<file path="src/rtl/usr_reg_param.sv">
// Parametrised universal shift register: hold, shift right/left, parallel load, clock enable,
// synchronous active-low reset and synchronous set to PRESET_VAL. Define USR_ROTATE_EN to add rotate.
module usr_reg_param #(
    parameter int                 WIDTH      = 8,
    parameter logic [WIDTH-1:0]   PRESET_VAL = {WIDTH{1'b1}}
) (
    input  logic             clk,
    input  logic             reset,
    input  logic             set,
    input  logic             en,
    input  logic [1:0]       mode,
    input  logic [WIDTH-1:0] d,
    input  logic             sin_r,
    input  logic             sin_l,
`ifdef USR_ROTATE_EN
    input  logic             rot,
`endif
    output logic [WIDTH-1:0] q,
    output logic [WIDTH-1:0] qbar,
    output logic             sout_r,
    output logic             sout_l
);

    logic [WIDTH-1:0] q_r;
    logic [WIDTH-1:0] next_q_s;
    logic [WIDTH-1:0] shr_s;
    logic [WIDTH-1:0] shl_s;
    logic             in_r_s;
    logic             in_l_s;

`ifdef USR_ROTATE_EN
    // Rotation feeds the departing bit back in place of the serial input.
    assign in_r_s = rot ? q_r[0]       : sin_r;
    assign in_l_s = rot ? q_r[WIDTH-1] : sin_l;
`else
    assign in_r_s = sin_r;
    assign in_l_s = sin_l;
`endif

    generate
        if (WIDTH == 1) begin : g_w1
            assign shr_s = in_r_s;
            assign shl_s = in_l_s;
        end else begin : g_wn
            assign shr_s = {in_r_s, q_r[WIDTH-1:1]};
            assign shl_s = {q_r[WIDTH-2:0], in_l_s};
        end
    endgenerate

    // Mode decode for the enabled, non-reset, non-set case.
    always_comb begin
        next_q_s = q_r;
        if (!en) begin
            next_q_s = q_r;
        end else begin
            case (mode)
                2'b00:   next_q_s = q_r;
                2'b01:   next_q_s = shr_s;
                2'b10:   next_q_s = shl_s;
                2'b11:   next_q_s = d;
                default: next_q_s = q_r;
            endcase
        end
    end

    // State register: reset beats set, set beats enable and mode.
    always_ff @(posedge clk) begin
        if (!reset) begin
            q_r <= {WIDTH{1'b0}};
        end else if (set) begin
            q_r <= PRESET_VAL;
        end else begin
            q_r <= next_q_s;
        end
    end

    assign q      = q_r;
    assign qbar   = ~q_r;
    assign sout_r = q_r[0];
    assign sout_l = q_r[WIDTH-1];

endmodule

</file>
<file path="config.mk">
export PLATFORM = ihp-sg13g2
export DESIGN_NAME = usr_reg_param
export DESIGN_NICKNAME = d
export VERILOG_FILES = /design/src/rtl/usr_reg_param.sv
export SDC_FILE = /design/constraint.sdc
export NUM_CORES = 1
export LEC_CHECK = 0
export ABC_AREA = 1
export BUFFER_PORTS_ARGS = -buffer_cell sg13g2_buf_2
export CAP_MARGIN = 5
export CORE_AREA = 24 24 87 90
export CTS_CLUSTER_DIAMETER = 40
export DETAILED_ROUTE_END_ITERATION = 16
export DIE_AREA = 0 0 111 114
export SKIP_CTS_REPAIR_TIMING = 1
export SYNTH_ARGS = -nofsm -noshare
export SYNTH_HDL_FRONTEND = slang
export SYNTH_SLANG_ARGS = --single-unit
</file>
<file path="constraint.sdc">
create_clock -name clk -period 0.85 [get_ports clk]
set_input_delay 0 -clock clk [delete_from_list [all_inputs] [get_ports clk]]
set_output_delay 0 -clock clk [all_outputs]
set_load 0.05 [all_outputs]
</file>
==> out/qor.csv <==
metric,value,unit
outcome,"complete, no violations",
fp-row-count,16,
cts_root_buf,buf_2,
wl_per_cell,21.2,um
start_util,30.2,%
synth_compound_area_share,0,%
cts_tree,done,
cp_data_required_time,890,ps
ys_seq_area_share,34.1,%
fin_skew,3.77,ps
synthTopCellsByArea,"dfrbpq_1 (34%), nand2_1 (20%), nand3_1 (20%), nor2_1 (11%), inv_1 (4.3%)",
area_delta_synth_final,31.2,%
grt.total_usage,3.57,%
fillers,283,
synth_mux_area_share,0,%
wirelength,3.07,mm
yosys_warnings,1,
holdPathStages,3,
grt_pass1_vias,799,
hp-class,in2reg,
layout.area.seq,392,um2
post-route-period-util,70.9,%
hold_viol_final,0,
htreeDepth,1,
globalplace.congestion,0.548,
synth.avg_cell_area,11.4,um2
synthSimpleGateAreaFrac,52.5,%
die_x,111,um
ys_dominant_reg_cell,dfrbpq_1,
largest_register_ffs,8,
grt_max_degree,9,
cp_data_arrival_time,640,ps
clk_pin_slew_worst_paths,50,ps
nets,163,
setup_viol,0,
synth_cell_type_count,12,
grt_remaining_overflow,0,
fmax,1660,MHz
fin_setup_tns,0,ps
taps,0,
crit_type,reg2reg,
tightest_slew,320,ps
viasPerCell,5.03,
vias,729,
syn_inst,101,
dr_wl_metal3,1.56,mm
multi_input_area,619,um2
dieHeight,114,um
drt_pass1_iterations,4,
dpl.hpwl,2.60,mm
cp_max_fo,4,
final.setup.worst_slack,248,ps
synth_seq_cells,8,
grt_pass1_wl,4.90,mm
worstSkewPairLatency,150,ps
leakage,144,nW
numClockSinks,8,
io-pin-count,34,
wl_metal4,23,um
maxCapViolCount,0,
synth.most_common_cell,nand2_1,
dieArea,12700,um2
max-vdd-ir-drop,4.41,mV
top_layer_used,Metal4,
clk_path_buf_depth,2,
finalMaxSlewViolations,0,
synthXorXnorAreaFrac,1.26,%
synth_comb_area_leader,simple AND/OR/NAND/NOR gates,
drt-metal2-wl,1.49,mm
numPortBuffers,33,
power_density,706,nW/um2
drv_fanout,0,
drc,0,
relSlewSlack,87.2,%
drt_iter0_markers,34,
synth_area,1150,um2
drive_above_1_share,33.1,%
cts_buffers,3,
fp.coreArea,3800,um2
synth_common_cells,"nand2_1 (32), nand3_1 (25), nor2_1 (17)",
antenna_found_initial,0,
endpoint_kind,flop,
start_kind,flop,
rsz0062_at_grt,no,
period_needed,602,ps
yosys.area.top_type_share,34.1,%
antennaDiodeCount,0,
dp_slack,84.3,ps
yosysTopAreaCell,dfrbpq_1,
whs,70.1,ps
reg2regPathDepth,4,
detail-route-antenna-nets,0,
## power breakdown
group          switching, mW  internal, mW
clock                 0.0832        0.0699
combinational          0.239         0.104
sequential            0.0246         0.545
## area by class of cell
cell class                      count  share of cell area, %
Sequential cell                     8                   26.0
Inverter                           11                   5.17
Tie cell                            8                   3.85
Multi-Input combinational cell     77                   41.0
Timing Repair Buffer               38                   22.2
Clock buffer                        3                   1.80
## final timing paths
check / to / startpoint / slack, ps
max: q[6] / q[7] / 250
min: q[7] / reset / 70
max reg2reg: q[6] / q[7] / 250
min reg2reg: q[7] / q[7] / 430
## logic make-up (layout without fill, tap and decap cells)
kind of cell  count (synthesis)  in the layout
buf+inv                      15             52
other cells                   1              8
simple gates                 76             76
xor+xnor                      1              1
flops                         8              8
## layout by cell type (no fill, tap or decap)
| cell type | instances |
|---|---|
| nand2_2 | 2 |
| dfrbpq_1 | 8 |
| nand2_1 | 32 |
| nand3_1 | 25 |
| buf_1 | 5 |
| xnor2_1 | 1 |
| buf_2 | 36 |
| tiehi | 8 |
| inv_2 | 10 |
| nor2_1 | 17 |
| inv_1 | 1 |
## stage by stage
stage          total power, mW  util [%]  instance area, um2  cells
2_1_floorplan            0.814         -                1220    108
3_3_place_gp             0.923      39.0                1480    142
3_5_place_dp             0.924      39.0                1480    142
4_1_cts                   1.08      39.7                1510    145
5_1_grt                   1.13      39.7                1510    145
6_report                  1.07      39.7                1510    145
## routing by layer
metal,up-vias,track usage (%)
Metal5,-,0
Metal4,0,0
Metal2,321,8.52
Metal1,404,-
Metal3,4,6.08
## critical path: stages, from the launching register on
cell	delay [ps]
dfrbpq_1	220
nand3_1	100
nand3_1	60
nor2_1	50
nor2_1	60
(Power assumes the default switching activity.)
